### src/rtl/alu_pkg.sv
`default_nettype none
// ============================================================================
//  Module      : alu_pkg
//  Description : Shared definitions for the sequential ALU: opcode values,
//                FSM state encoding and bit positions inside the flags word.
//  Contents    : OP_* opcode constants, state_t enum, FLAG_* indices,
//                is_defined_op() helper.
//  Revision    : 1.0 - initial release
// ============================================================================
package alu_pkg;

    // Opcode encoding (4-bit opcode field).
    localparam logic [3:0] OP_AND = 4'd0;
    localparam logic [3:0] OP_OR  = 4'd1;
    localparam logic [3:0] OP_NOT = 4'd2;
    localparam logic [3:0] OP_XOR = 4'd3;
    localparam logic [3:0] OP_ADD = 4'd4;
    localparam logic [3:0] OP_SUB = 4'd5;
    localparam logic [3:0] OP_LSL = 4'd6;
    localparam logic [3:0] OP_LSR = 4'd7;
    localparam logic [3:0] OP_ADC = 4'd8;
    localparam logic [3:0] OP_ASR = 4'd9;
    localparam logic [3:0] OP_MUL = 4'd10;
    localparam logic [3:0] OP_CMP = 4'd11;

    // Bit positions inside the 5-bit flags word {ERR,V,N,Z,C}.
    localparam int FLAG_C   = 0;
    localparam int FLAG_Z   = 1;
    localparam int FLAG_N   = 2;
    localparam int FLAG_V   = 3;
    localparam int FLAG_ERR = 4;
    localparam int FLAGS_W  = 5;

    // Handshake FSM states.
    typedef enum logic [1:0] {
        ST_IDLE = 2'd0,
        ST_BUSY = 2'd1,
        ST_DONE = 2'd2
    } state_t;

    // Opcodes 12..15 are reserved and produce an error result.
    function automatic logic is_defined_op(input logic [3:0] op);
        return (op <= OP_CMP);
    endfunction

endpackage : alu_pkg
`default_nettype wire

### src/rtl/alu_mul_iter.sv
`default_nettype none
// ============================================================================
//  Module      : alu_mul_iter
//  Description : Iterative shift-add multiplier returning the low WIDTH bits
//                of a*b. One multiplier bit is consumed per clock, WIDTH
//                clocks in total; the first bit is consumed on the start edge
//                so that done is presented during the WIDTH-th clock.
//  Ports       : clk, rst_n  - clock, async active-low reset
//                start       - load operands a/b and begin (one-cycle pulse)
//                a, b        - multiplicand / multiplier
//                done        - product valid this cycle (one-cycle pulse)
//                product     - low WIDTH bits of a*b
//  Revision    : 1.0 - initial release
// ============================================================================
module alu_mul_iter #(
    parameter int WIDTH = 8
) (
    input  logic             clk,
    input  logic             rst_n,
    input  logic             start,
    input  logic [WIDTH-1:0] a,
    input  logic [WIDTH-1:0] b,
    output logic             done,
    output logic [WIDTH-1:0] product
);

    localparam int CW = $clog2(WIDTH);

    logic [WIDTH-1:0] acc;
    logic [WIDTH-1:0] mcand;
    logic [WIDTH-1:0] mplier;
    logic [CW-1:0]    count;
    logic             active;

    // Only the low WIDTH bits of the product are kept, so partial products
    // shifted beyond the top bit are simply dropped by the shifting mcand.
    always_ff @(posedge clk or negedge rst_n) begin
        if (!rst_n) begin
            acc    <= '0;
            mcand  <= '0;
            mplier <= '0;
            count  <= '0;
            active <= 1'b0;
        end else if (start) begin
            acc    <= b[0] ? a : '0;
            mcand  <= a << 1;
            mplier <= b >> 1;
            count  <= CW'(WIDTH - 1);
            active <= 1'b1;
        end else if (active) begin
            if (count != '0) begin
                acc    <= acc + (mplier[0] ? mcand : '0);
                mcand  <= mcand << 1;
                mplier <= mplier >> 1;
                count  <= count - 1'b1;
            end else begin
                // Product consumed by the controller on this edge.
                active <= 1'b0;
            end
        end
    end

    assign done    = active && (count == '0);
    assign product = acc;

endmodule : alu_mul_iter
`default_nettype wire

### src/rtl/alu_seq.sv
`default_nettype none
// ============================================================================
//  Module      : alu_seq
//  Description : Sequential ALU with valid/ready handshakes on both sides.
//                Single-cycle operations are computed combinationally from
//                the live inputs and registered on the accept edge; MUL is
//                handed to the iterative multiplier and completes WIDTH
//                cycles later. Results are held until the consumer accepts.
//  Ports       : clk, rst_n          - clock, async active-low reset
//                in_valid / in_ready - operation handshake
//                opcode, A, B        - operation select and operands
//                out_valid/out_ready - result handshake
//                D                   - registered result
//                flags               - registered {ERR,V,N,Z,C}, C at bit 0
//  Revision    : 1.0 - initial release
// ============================================================================
module alu_seq
    import alu_pkg::*;
#(
    parameter int WIDTH = 8,
    parameter int OPW   = 4
) (
    input  logic             clk,
    input  logic             rst_n,
    input  logic             in_valid,
    output logic             in_ready,
    input  logic [OPW-1:0]   opcode,
    input  logic [WIDTH-1:0] A,
    input  logic [WIDTH-1:0] B,
    output logic             out_valid,
    input  logic             out_ready,
    output logic [WIDTH-1:0] D,
    output logic [4:0]       flags
);

    localparam int MSB = WIDTH - 1;

    state_t           state;
    logic             c_reg;

    logic             accept;
    logic             mul_start;
    logic             mul_done;
    logic [WIDTH-1:0] mul_product;

    logic [WIDTH:0]   add_sum;
    logic [WIDTH:0]   sub_sum;
    logic             carry_in;

    logic [WIDTH-1:0] res;
    logic             res_c;
    logic             res_v;
    logic             res_err;
    logic [WIDTH-1:0] d_next;
    logic [4:0]       flags_next;
    logic [4:0]       mul_flags;

    // in_ready is a registered copy of "state == IDLE".
    assign accept    = in_valid && in_ready;
    assign mul_start = accept && (opcode == OP_MUL);

    // ------------------------------------------------------------------
    // Iterative multiplier
    // ------------------------------------------------------------------
    alu_mul_iter #(
        .WIDTH (WIDTH)
    ) u_mul (
        .clk     (clk),
        .rst_n   (rst_n),
        .start   (mul_start),
        .a       (A),
        .b       (B),
        .done    (mul_done),
        .product (mul_product)
    );

    // ------------------------------------------------------------------
    // Single-cycle datapath
    // ------------------------------------------------------------------
    assign carry_in = (opcode == OP_ADC) ? c_reg : 1'b0;
    assign add_sum  = {1'b0, A} + {1'b0, B} + {{WIDTH{1'b0}}, carry_in};
    // Subtraction as A + ~B + 1 so the carry out reads as "no borrow".
    assign sub_sum  = {1'b0, A} + {1'b0, ~B} + {{WIDTH{1'b0}}, 1'b1};

    always_comb begin
        res     = '0;
        res_c   = 1'b0;
        res_v   = 1'b0;
        res_err = 1'b0;
        case (opcode)
            OP_AND: res = A & B;
            OP_OR:  res = A | B;
            OP_NOT: res = ~A;
            OP_XOR: res = A ^ B;
            OP_ADD, OP_ADC: begin
                res   = add_sum[MSB:0];
                res_c = add_sum[WIDTH];
                res_v = (A[MSB] == B[MSB]) && (res[MSB] != A[MSB]);
            end
            OP_SUB, OP_CMP: begin
                res   = sub_sum[MSB:0];
                res_c = sub_sum[WIDTH];
                res_v = (A[MSB] != B[MSB]) && (res[MSB] != A[MSB]);
            end
            OP_LSL: begin
                res   = {A[MSB-1:0], 1'b0};
                res_c = A[MSB];
            end
            OP_LSR: begin
                res   = {1'b0, A[MSB:1]};
                res_c = A[0];
            end
            OP_ASR: begin
                res   = {A[MSB], A[MSB:1]};
                res_c = A[0];
            end
            // MUL result comes from the multiplier; nothing to do here.
            OP_MUL: res = '0;
            default: res_err = 1'b1;
        endcase
        // Reserved opcodes leave res at zero, giving Z=1 and N=0.
        if (!is_defined_op(opcode)) begin
            res_err = 1'b1;
        end
    end

    // CMP presents A on D but its Z/N still describe the difference.
    always_comb begin
        d_next               = (opcode == OP_CMP) ? A : res;
        flags_next           = '0;
        flags_next[FLAG_C]   = res_c;
        flags_next[FLAG_Z]   = (res == '0);
        flags_next[FLAG_N]   = res[MSB];
        flags_next[FLAG_V]   = res_v;
        flags_next[FLAG_ERR] = res_err;
    end

    always_comb begin
        mul_flags         = '0;
        mul_flags[FLAG_Z] = (mul_product == '0);
        mul_flags[FLAG_N] = mul_product[MSB];
    end

    // ------------------------------------------------------------------
    // Handshake FSM with registered outputs. C_reg follows the C flag of
    // every result that enters DONE, and only then.
    // ------------------------------------------------------------------
    always_ff @(posedge clk or negedge rst_n) begin
        if (!rst_n) begin
            state     <= ST_IDLE;
            in_ready  <= 1'b1;
            out_valid <= 1'b0;
            D         <= '0;
            flags     <= '0;
            c_reg     <= 1'b0;
        end else begin
            case (state)
                ST_IDLE: begin
                    if (accept) begin
                        in_ready <= 1'b0;
                        if (opcode == OP_MUL) begin
                            state <= ST_BUSY;
                        end else begin
                            D         <= d_next;
                            flags     <= flags_next;
                            c_reg     <= flags_next[FLAG_C];
                            out_valid <= 1'b1;
                            state     <= ST_DONE;
                        end
                    end
                end
                ST_BUSY: begin
                    if (mul_done) begin
                        D         <= mul_product;
                        flags     <= mul_flags;
                        c_reg     <= mul_flags[FLAG_C];
                        out_valid <= 1'b1;
                        state     <= ST_DONE;
                    end
                end
                ST_DONE: begin
                    // Returning to IDLE here means no accept can coincide
                    // with the result being consumed.
                    if (out_ready) begin
                        out_valid <= 1'b0;
                        in_ready  <= 1'b1;
                        state     <= ST_IDLE;
                    end
                end
                default: begin
                    state     <= ST_IDLE;
                    in_ready  <= 1'b1;
                    out_valid <= 1'b0;
                end
            endcase
        end
    end

endmodule : alu_seq
`default_nettype wire
### config.mk
export PLATFORM = ihp-sg13g2
export DESIGN_NAME = alu_seq
export DESIGN_NICKNAME = d
export VERILOG_FILES = /design/src/rtl/alu_pkg.sv /design/src/rtl/alu_mul_iter.sv /design/src/rtl/alu_seq.sv
export SDC_FILE = /design/constraint.sdc
export NUM_CORES = 1
export LEC_CHECK = 0
export ABC_AREA = 1
export BUFFER_PORTS_ARGS = -buffer_cell sg13g2_buf_2
export CORE_MARGIN = 22
export CORE_UTILIZATION = 47
export DETAILED_ROUTE_END_ITERATION = 7
export GPL_TIMING_DRIVEN = 0
export MAX_ROUTING_LAYER = Metal4
export PLACE_DENSITY_LB_ADDON = 0.25
export SETUP_SLACK_MARGIN = 0.2
export SLEW_MARGIN = 15
export SYNTH_ARGS = -nofsm -noshare
export SYNTH_HDL_FRONTEND = slang
export SYNTH_HIERARCHICAL = 1
export SYNTH_SLANG_ARGS = --single-unit
### constraint.sdc
create_clock -name clk -period 1.51 [get_ports clk]
set_input_delay 0 -clock clk [delete_from_list [all_inputs] [get_ports clk]]
set_output_delay 0 -clock clk [all_outputs]
set_load 0.05 [all_outputs]
==> flow_summary.yaml, run 1 <==
sta:
  min_period_ns: 1.609
  skew_ns: 0.005274
  drv_fanout: 0
  slew-limit-headroom: 0.8511
  rsz0062_at_grt: "true"
  hold_viol: 0
  setup_ws_ns: -0.09886
  drv_slew: 0
  hold_ws_ns: 0.03007
  max_freq_mhz: 621.6
  min_period_over_period: 1.065
  setup_violations: 7
  worst_pin_slew_ns: 0.3735
  finalSetupTns_ns: -0.4311
floorplanning:
  dieArea_mm2: 0.02470
  io_pins: 39
  taps: 0
  die_x_um: 157.2
  rows: 29
  coreArea_mm2: 0.01237
  initial_core_util: 0.4867
  die_y_um: 157.2
final_layout:
  instances_no_fill: 617
  drive_above_1_share: 0.1929
  fin_area_mm2: 0.007147
  fillers: 725
  nNetsFinal: 638
  diodes: 0
  syn_to_final_growth_pct: 18.75
critical_path:
  crit_buf_inv: 2
  crit_path_start_kind: "register"
  reg2reg_depth: 16
  critPathMostFrequentCell: "nand3_1"
  cp_top_family: "simple AND/OR/NAND/NOR gates"
  critPathRequiredTime_ns: 1.62
  crit_chain: "nand3_1 -> nor2b_2 -> nand2_2 -> nand2_2 -> nand2_2 -> nand3_1 -> nand3_1 -> buf_1 -> buf_2 -> nand3b_1 -> nand3_1 -> nor2_1 -> nor2b_2 -> nor2b_2 -> nand3_1 -> a21oi_1"
  endpoint_kind: "register"
  cpMaxStageDelayCell: "dfrbpq_1"
  critical_path_depth: 16
  max_stage_delay_ns: 0.19
  cp.arrival_ns: 1.72
  worstSetupPathType: "reg2reg"
  cp_max_fo: 3
global_routing:
  grt_max_degree: 9
  grt_util_all_layers: 0.1142
  first_global_vias: 3637
  grt_pass1_wl_mm: 22.81
  antenna_found_initial: 0
  grt.overflow.total: 0
detailed_routing:
  viasPerCell: 6.264
  drt_iter0_drc: 304
  ant_nets: 0
  via_count: 3865
  drc: 0
  wl_mm: 15.04
  wl_per_cell_um: 24.37
  drtPass1Iterations: 5
placed_design:
  place_congestion: 0.5840
  pre_cts_ws_ns: -0.2445
  dp_cells: 568
  dpl_cell_area_mm2: 0.006519
  hpwl_mm: 11.40
  io_buffers: 38
pwr:
  pwr-share-clk: 0.220
  p_leak_nw: 359.2
  p_int_w: 0.001787
  power_density_mw_per_mm2: 312.8
  pwr-share-seq: 0.651
  swShare: 0.2004
  peakVddDrop_v: 0.003910
  p_switching_w: 0.0004481
  p_comb_frac: 0.129
clocking:
  root_buffer: "buf_4"
  cts_tree: "done"
  clkTransAtPathRegs_ns: 0.05
  clock_latency_ns: 0.23
  cts_sinks: 43
  cts_max_level: 3
  clk_path_buf_depth: 2
  cts_made_buffers: 9
synth:
  synth_commonest_cells: "82 x nand2_1, 73 x inv_1, 58 x nor2_1"
  synth_fp_nets: 533
  synth_top_area_share: 0.3501
  synth_area_mm2: 0.006018
  synthTopCellsByArea: "dfrbpq_1 35%, nand2_1 9.9%, nor2_1 7.0%, a21oi_1 6.6%, nand3_1 6.6%"
  ys_types: 29
  yosys_warnings: 4
  ys_ff_latch: 43
  seq_area_frac_synth: 0.3501
  ys.flop_type: "dfrbpq_1"
  synth_area_leader_cell: "dfrbpq_1"
  avgSynthCellArea_um2: 11.82
  postSynthCellCount: 509
  yosysMostFrequentCell: "nand2_1"
hold_path:
  hold-path-cell-count: 3
  hp-class: "in2reg"
run_status:
  outcome: "finished, violations left"
  violations: "negative setup slack"
flow_run:
  maxCapViolCount: 0
==> power by group through the flow <==
stage | sequential (W) | combinational [W] | clock [W]
floorplan | 0.00147 | 0.000151 | 0
global placement | 0.00147 | 0.000243 | 0
detailed placement | 0.00147 | 0.000257 | 0
CTS | 0.00145 | 0.000279 | 0.000506
global route | 0.00145 | 0.000318 | 0.000541
finish | 0.00145 | 0.000289 | 0.000493
==> state kept, by name (all words and copies together), names as in the netlist <==
signal and flops:
flags 5, u_mul/count 3, out_valid 1, u_mul/product 8, u_mul/mplier 7, u_mul/active 1, in_ready 1, D 8
state 2, u_mul/mcand 7
==> metal layers <==
metal | global-route usage | wire, um | up-vias
Metal5 | - | 0 | -
Metal4 | 0.007962 | 1299 | 0
Metal3 | 0.1173 | 6085 | 203
Metal2 | 0.2163 | 7651 | 1721
Metal1 | - | - | 1941
==> per-stage QoR <==
| stage | total power, W | utilization |
|---|---|---|
| 6_report | 0.002236 | 0.5780 |
| 5_1_grt | 0.002312 | 0.5780 |
| 4_1_cts | 0.002239 | 0.5638 |
| 3_5_place_dp | 0.001729 | 0.5272 |
| 3_3_place_gp | 0.001716 | 0.5149 |
| 2_1_floorplan | 0.001625 | - |
==> cell usage in the layout (no fill, tap or decap), drive strengths merged <==
master / count
dfrbpq: 43
dlygate4sd3: 4
a22oi: 23
nor4: 2
inv: 80
nand3: 44
a21oi: 45
and2: 2
nor2: 60
nand2b: 13
buf: 111
a21o: 2
nor2b: 11
nor3: 3
nand4: 4
xor2: 1
xnor2: 3
or2: 1
nand2: 108
o21ai: 43
a221oi: 8
nand3b: 4
and3: 2
==> worst paths after layout <==
| check | startpoint | end | slack [ns] |
|---|---|---|---|
| worst max-delay path | flags[0] | flags[1] | -0.1 |
| worst min-delay path | A[2] | u_mul/mcand[3] | 0.03 |
| worst max register to register | flags[0] | flags[1] | -0.1 |
| worst min register to register | D[3] | D[3] | 0.30 |
| max in group asynchronous | rst_n | u_mul/mplier[1] | 0.96 |
| min in group asynchronous | rst_n | u_mul/mcand[6] | 0.24 |
==> tightest hold or removal path, delay by kind of cell <==
family | cells | cell delay, ns
compound gates | 1 | 0.04
buf+inv | 1 | 0.11
simple gates | 1 | 0.08
==> final cells by class <==
class	instances	area (um2)	area share
Multi-Input combinational cell	379	3447	0.4824
Clock inverter	5	27.22	0.003808
Buffer	12	127.0	0.01777
Clock buffer	9	130.6	0.01828
Timing Repair Buffer	94	880.0	0.1231
Inverter	75	420.9	0.05890
Sequential cell	43	2114	0.2958
==> cells by family (layout without fill, tap and decap cells) <==
family                    Yosys count  count (layout)  share of synthesized area
AOI/OAI and AO/OA                 121             121                     0.1986
xor gates and xnor gates            4               4                   0.009649
DFF                                43              43                     0.3501
buffers and inverters              87             195                    0.08593
and+or+nand+nor                   254             254                     0.3558
==> what timing repair did <==
item                                   in CTS  in global routing
hold buffers                                4                  0
cloned                                      0                  0
setup buffers                              21                 10
gates resized for setup                    24                 21
endpoints found under the hold margin       4                  0
pin swaps                                  10                 10
setup endpoints to repair                  30                 28
No activity file was read; power rests on OpenSTA's default activity.
==> run 2, diff against run 1 <==
SYNTH_HIERARCHICAL = unset   (was 1)
==> run 2 against run 1 <==
  * The run still ends with negative setup slack unresolved
  * Via count is 5.4% higher
  * Fmax shrank 3.7%
  * Sequential share of layout area fell by 2.3 points
==> flow_summary.yaml, run 2 <==
run_status:
  outcome: "finished, violations left"
  violations: "negative setup slack"
clocking:
  cts_sinks: 43
  clkTransAtPathRegs_ns: 0.05
  cts_max_level: 3
  clock_latency_ns: 0.24
  cts_made_buffers: 9
  cts_tree: "done"
  root_buffer: "buf_4"
  clk_path_buf_depth: 2
sta:
  rsz0062_at_grt: "true"
  min_period_ns: 1.671
  hold_ws_ns: 0.02336
  drv_slew: 0
  skew_ns: 0.006131
  worst_pin_slew_ns: 0.3904
  max_freq_mhz: 598.3
  setup_ws_ns: -0.1613
  setup_violations: 11
  hold_viol: 0
  min_period_over_period: 1.107
  drv_fanout: 0
  finalSetupTns_ns: -0.9684
  slew-limit-headroom: 0.8443
floorplanning:
  io_pins: 39
  die_y_um: 159.4
  die_x_um: 159.4
  coreArea_mm2: 0.01306
  initial_core_util: 0.4792
  taps: 0
  dieArea_mm2: 0.02541
  rows: 30
critical_path:
  reg2reg_depth: 17
  crit_chain: "nand3_1 -> nor2b_2 -> nand2_2 -> nand2_2 -> nand2_2 -> nand3_1 -> nand3_1 -> buf_1 -> buf_2 -> nand2_1 -> o21ai_1 -> nor2_1 -> nand2b_1 -> nor2_1 -> nor2b_2 -> nand2b_1 -> a21oi_2"
  cpMaxStageDelayCell: "dfrbpq_2"
  crit_buf_inv: 2
  cp_top_family: "simple AND/OR/NAND/NOR gates"
  cp.arrival_ns: 1.79
  critical_path_depth: 17
  r2r_start: "flags[0]"
  max_stage_delay_ns: 0.19
  endpoint_kind: "register"
  critPathRequiredTime_ns: 1.63
  worstSetupPathType: "reg2reg"
  r2r_slack_ns: -0.16
  crit_path_start_kind: "register"
  cp_max_fo: 2
  r2r-end: "flags[1]"
detailed_routing:
  metal2_length_mm: 7.919
  drtPass1Iterations: 5
  wl_per_cell_um: 24.98
  drc: 0
  via_count: 4074
  wl_metal3_mm: 7.036
  viasPerCell: 6.258
  top_layer: "Metal4"
  drt_iter0_drc: 347
  ant_nets: 0
  dr_wl_metal4_mm: 1.309
  wl_mm: 16.27
final_layout:
  drive_above_1_share: 0.2273
  multiInputGateArea_mm2: 0.003451
  layout_common_cells: "72 x inv_1, 68 x buf_1, 62 x nand2_1"
  fillers: 753
  final_common_cell: "inv_1"
  seq_area_mm2: 0.002121
  instances_no_fill: 651
  syn_to_final_growth_pct: 24.20
  diodes: 0
  fin_area_mm2: 0.007775
  nNetsFinal: 672
global_routing:
  first_global_vias: 3969
  grt_max_degree: 9
  antenna_found_initial: 0
  grt_util_all_layers: 0.1187
  grt_pass1_wl_mm: 25.14
  grt.overflow.total: 0
synth:
  synth_commonest_cells: "71 x inv_1, 68 x nand2_1, 53 x nor2_1"
  ys_ff_latch: 43
  synthTopCellsByArea: "dfrbpq_1 34%, nand2_1 7.9%, a21oi_1 6.8%, inv_1 6.2%, nor2_1 6.1%"
  synth_area_mm2: 0.006260
  yosys_warnings: 1
  postSynthCellCount: 511
  synth_area_leader_cell: "dfrbpq_1"
  synth_fp_nets: 535
  ys.flop_type: "dfrbpq_1"
  ys_types: 30
  yosysMostFrequentCell: "inv_1"
  synth_top_area_share: 0.3366
  seq_area_frac_synth: 0.3366
  avgSynthCellArea_um2: 12.25
placed_design:
  hpwl_mm: 11.46
  dp_cells: 564
  dpl_cell_area_mm2: 0.006702
  io_buffers: 31
  place_congestion: 0.6150
flow_run:
  maxCapViolCount: 0
hold_path:
  hp-class: "in2reg"
  hold_end: "u_mul.mcand[1]"
  hold-path-cell-count: 3
  worstHoldStart: "A[0]"
pwr:
  p_leak_nw: 371.4
  peakVddDrop_v: 0.03575
  power_density_mw_per_mm2: 720.3
## run 2: where the power goes
part           total [W]  switching, W  internal (W)
Sequential       0.00245      0.000230       0.00222
Clock           0.000507      0.000278      0.000229
Combinational    0.00264       0.00155       0.00109
## run 2: layer usage
layer	track usage	up-vias
Metal5	-	-
Metal2	0.2167	1869
Metal4	0.005354	0
Metal3	0.1303	209
Metal1	-	1996
## run 2: worst max path at each step
stage	startpoint	to	slack, ns
global placement	flags[0]	flags[2]	-0.16
global route	flags[0]	flags[1]	-0.31
finish	flags[0]	flags[1]	-0.16
floorplan	flags[0]	flags[1]	0.09
detailed placement	state[0]	D[3]	-0.30
CTS	flags[0]	flags[1]	-0.10
## run 2: logic make-up (layout without fill, tap and decap cells)
logic type	Yosys count	in the layout	share of synthesized area
buffers and inverters	98	238	0.1249
xor gates and xnor gates	5	5	0.01160
AOI/OAI and AO/OA	123	123	0.1932
DFF	43	43	0.3366
and+or+nand+nor	242	242	0.3337
## run 2: tightest hold or removal path, cell delays in order
cell and delay (ns):
buf_16 0.06, inv_1 0.07, o21ai_1 0.09
## run 2: stage by stage
step | power [W] | worst slack (ns) | util
detailed placement | 0.004439 | -0.3043 | 0.5131
floorplan | 0.003821 | 0.09201 | -
global placement | 0.004322 | -0.1555 | 0.5008
CTS | 0.005331 | -0.1010 | 0.5783
global route | 0.005928 | -0.3051 | 0.5951
finish | 0.005600 | -0.1613 | 0.5951
## run 2: timing repair
| item | CTS | global route |
|---|---|---|
| setup buffers | 50 | 10 |
| hold buffers | 12 | 1 |
| hold endpoints to repair | 13 | 1 |
| pin swaps | 19 | 18 |
| gates resized for setup | 33 | 36 |
| endpoints found under the setup margin | 33 | 29 |
## run 2: area by class of cell
class | instances | share of cell area
inverter | 78 | 0.05951
multi-input combinational | 370 | 0.4439
buffer | 20 | 0.04714
clock inverter | 5 | 0.003501
sequential | 43 | 0.2728
timing repair buffer | 126 | 0.1564
clock buffer | 9 | 0.01680
==> run 3, diff against run 2 <==
CORE_MARGIN = 30   (was 22)
REMOVE_ABC_BUFFERS = 1   (was unset)
==> run 3 against run 2 <==
  * The flow still finishes with violations (negative setup slack)
  * Clock power is essentially flat
  * Global-route usage shrank 2.4 points
  * Worst setup slack lost 0.0094 ns
  * Critical path type unchanged
  * Largest cell class unchanged
  * Largest power group unchanged
  * Highest routed layer unchanged
==> flow_summary.yaml, run 3 (synthesis results as in run 2) <==
run_status:
  outcome: "finished, violations left"
  violations: "negative setup slack"
clocking:
  cts_max_level: 3
  cts_made_buffers: 9
  clkTransAtPathRegs_ns: 0.05
  clk_path_buf_depth: 2
  root_buffer: "buf_4"
  clock_latency_ns: 0.24
  cts_sinks: 43
  cts_tree: "done"
detailed_routing:
  wl_mm: 15.97
  top_layer: "Metal4"
  drc: 0
  drtPass1Iterations: 4
  ant_nets: 0
  drt_iter0_drc: 325
  wl_per_cell_um: 25.14
  wl_metal3_mm: 6.501
  viasPerCell: 6.328
  dr_wl_metal4_mm: 1.037
  metal2_length_mm: 8.428
  via_count: 4018
critical_path:
  cp_max_fo: 4
  worstSetupPathType: "reg2reg"
  endpoint_kind: "register"
  cp.arrival_ns: 1.80
  crit_path_start_kind: "register"
  critPathRequiredTime_ns: 1.63
  r2r_slack_ns: -0.17
  reg2reg_depth: 18
  critical_path.startpoint: "flags[0]"
  r2r_start: "flags[0]"
  cp-endpoint: "D[7]"
  r2r-end: "D[7]"
final_layout:
  syn_to_final_growth_pct: 20.20
  final_common_cell: "inv_1"
  diodes: 0
  nNetsFinal: 656
  fin_area_mm2: 0.007524
  drive_above_1_share: 0.2362
  layout_common_cells: "74 x inv_1, 63 x nand2_1, 55 x buf_1"
pwr:
  peakVddDrop_v: 0.009235
  pwr-share-clk: 0.090
  p_switching_w: 0.002036
  p_comb_frac: 0.473
  p_int_w: 0.003562
  p_leak_nw: 382.4
  power_density_mw_per_mm2: 744.0
  power.total_w: 0.005598
  pwr-share-seq: 0.437
  swShare: 0.3636
placed_design:
  dpl_cell_area_mm2: 0.006492
  hpwl_mm: 11.58
  io_buffers: 38
  place_congestion: 0.6021
flow_run:
  maxCapViolCount: 0
sta:
  drv_fanout: 0
  setup_ws_ns: -0.1707
  skew_ns: 0.009845
  slew-limit-headroom: 0.8380
  finalSetupTns_ns: -0.8417
  min_period_ns: 1.681
  worst_pin_slew_ns: 0.4063
  setup_violations: 11
  drv_slew: 0
  max_freq_mhz: 595.0
  hold_viol: 0
  min_period_over_period: 1.113
  rsz0062_at_grt: "true"
global_routing:
  grt.overflow.total: 0
  grt_pass1_wl_mm: 24.67
  antenna_found_initial: 0
  grt_max_degree: 9
  grt_util_all_layers: 0.09462
  first_global_vias: 3852
hold_path:
  hp-class: "in2reg"
floorplanning:
  rows: 30
  taps: 0
  initial_core_util: 0.4812
  io_pins: 39
  dieArea_mm2: 0.03077
  coreArea_mm2: 0.01301
  die_y_um: 175.4
  die_x_um: 175.4
## run 3: cell count changes in the layout (fill, tap and decap cells not counted), sizes merged
cell / delta
buf: -10
dlygate4sd3: -6
## run 3: stage by stage
| stage | hold slack, ns | setup WS, ns | instances | utilization |
|---|---|---|---|---|
| final | 0.02760 | -0.1707 | 635 | 0.5784 |
| after global routing | 0.03363 | -0.3554 | 635 | 0.5784 |
| after CTS | 0.01550 | -0.1101 | 622 | 0.5555 |
| after detailed placement | 0.2046 | -0.3729 | 559 | 0.4990 |
| after global placement | 0.1969 | -1.423 | 529 | 0.4823 |
| after floorplan | 0.09701 | -0.3725 | 491 | - |
## run 3: worst min-delay path by stage
stage / from / to / slack (ns) / cells after the start
final: opcode[3] / flags[4] / 0.03 / 4
after global routing: opcode[3] / flags[4] / 0.03 / 4
after CTS: opcode[3] / flags[4] / 0.02 / 4
after detailed placement: B[1] / u_mul.mplier[0] / 0.20 / 3
after global placement: B[1] / u_mul.mplier[0] / 0.20 / 3
after floorplan: rst_n / D[0] / 0.1 / 0
## run 3: metal layers
metal,vias up,global-route usage
Metal1,1972,-
Metal2,1839,0.1777
Metal3,207,0.1000
Metal4,0,0.004615
Metal5,-,-
## run 3: power groups by stage
stage / Combinational (W) / Sequential [W] / Clock, W
after CTS: 0.00229 / 0.00242 / 0.000516
after global routing: 0.00286 / 0.00248 / 0.000562
after global placement: 0.00183 / 0.00243 / 0
after detailed placement: 0.00196 / 0.00244 / 0
after floorplan: 0.00110 / 0.00266 / 0
final: 0.00265 / 0.00244 / 0.000505
## run 3: area by class of cell
class                   instances  area, um2
fillers                       758       5485
multi-input cells             370       3462
inverters                      78      459.0
clock buffers                   9      130.6
repair buffers                130       1326
flip-flops and latches         43       2119
clock inverters                 5      27.22
## run 3: repair_timing
| item | CTS | global route |
|---|---|---|
| endpoints found under the hold margin | 7 | 0 |
| resized for setup | 40 | 37 |
| setup endpoints to repair | 36 | 31 |
| hold buffers | 7 | 0 |
| pin swaps | 15 | 21 |
| setup buffers | 42 | 13 |
## run 3: critical path, cell delays in order, from the launching register on
cell and delay [ns]:
dfrbpq_2 0.19, nand3_1 0.08, nor2b_2 0.09, nand2_2 0.07, nand2_2 0.04, nand2_2 0.06, nand3_1 0.06, nand3_1 0.13
nand2_2 0.05, nand2_2 0.06, nand3_1 0.07, nand3_1 0.12, buf_2 0.11, nand3_1 0.04, nand3_1 0.09, buf_4 0.10
nand3_1 0.05, nand2_2 0.08, a21oi_2 0.06
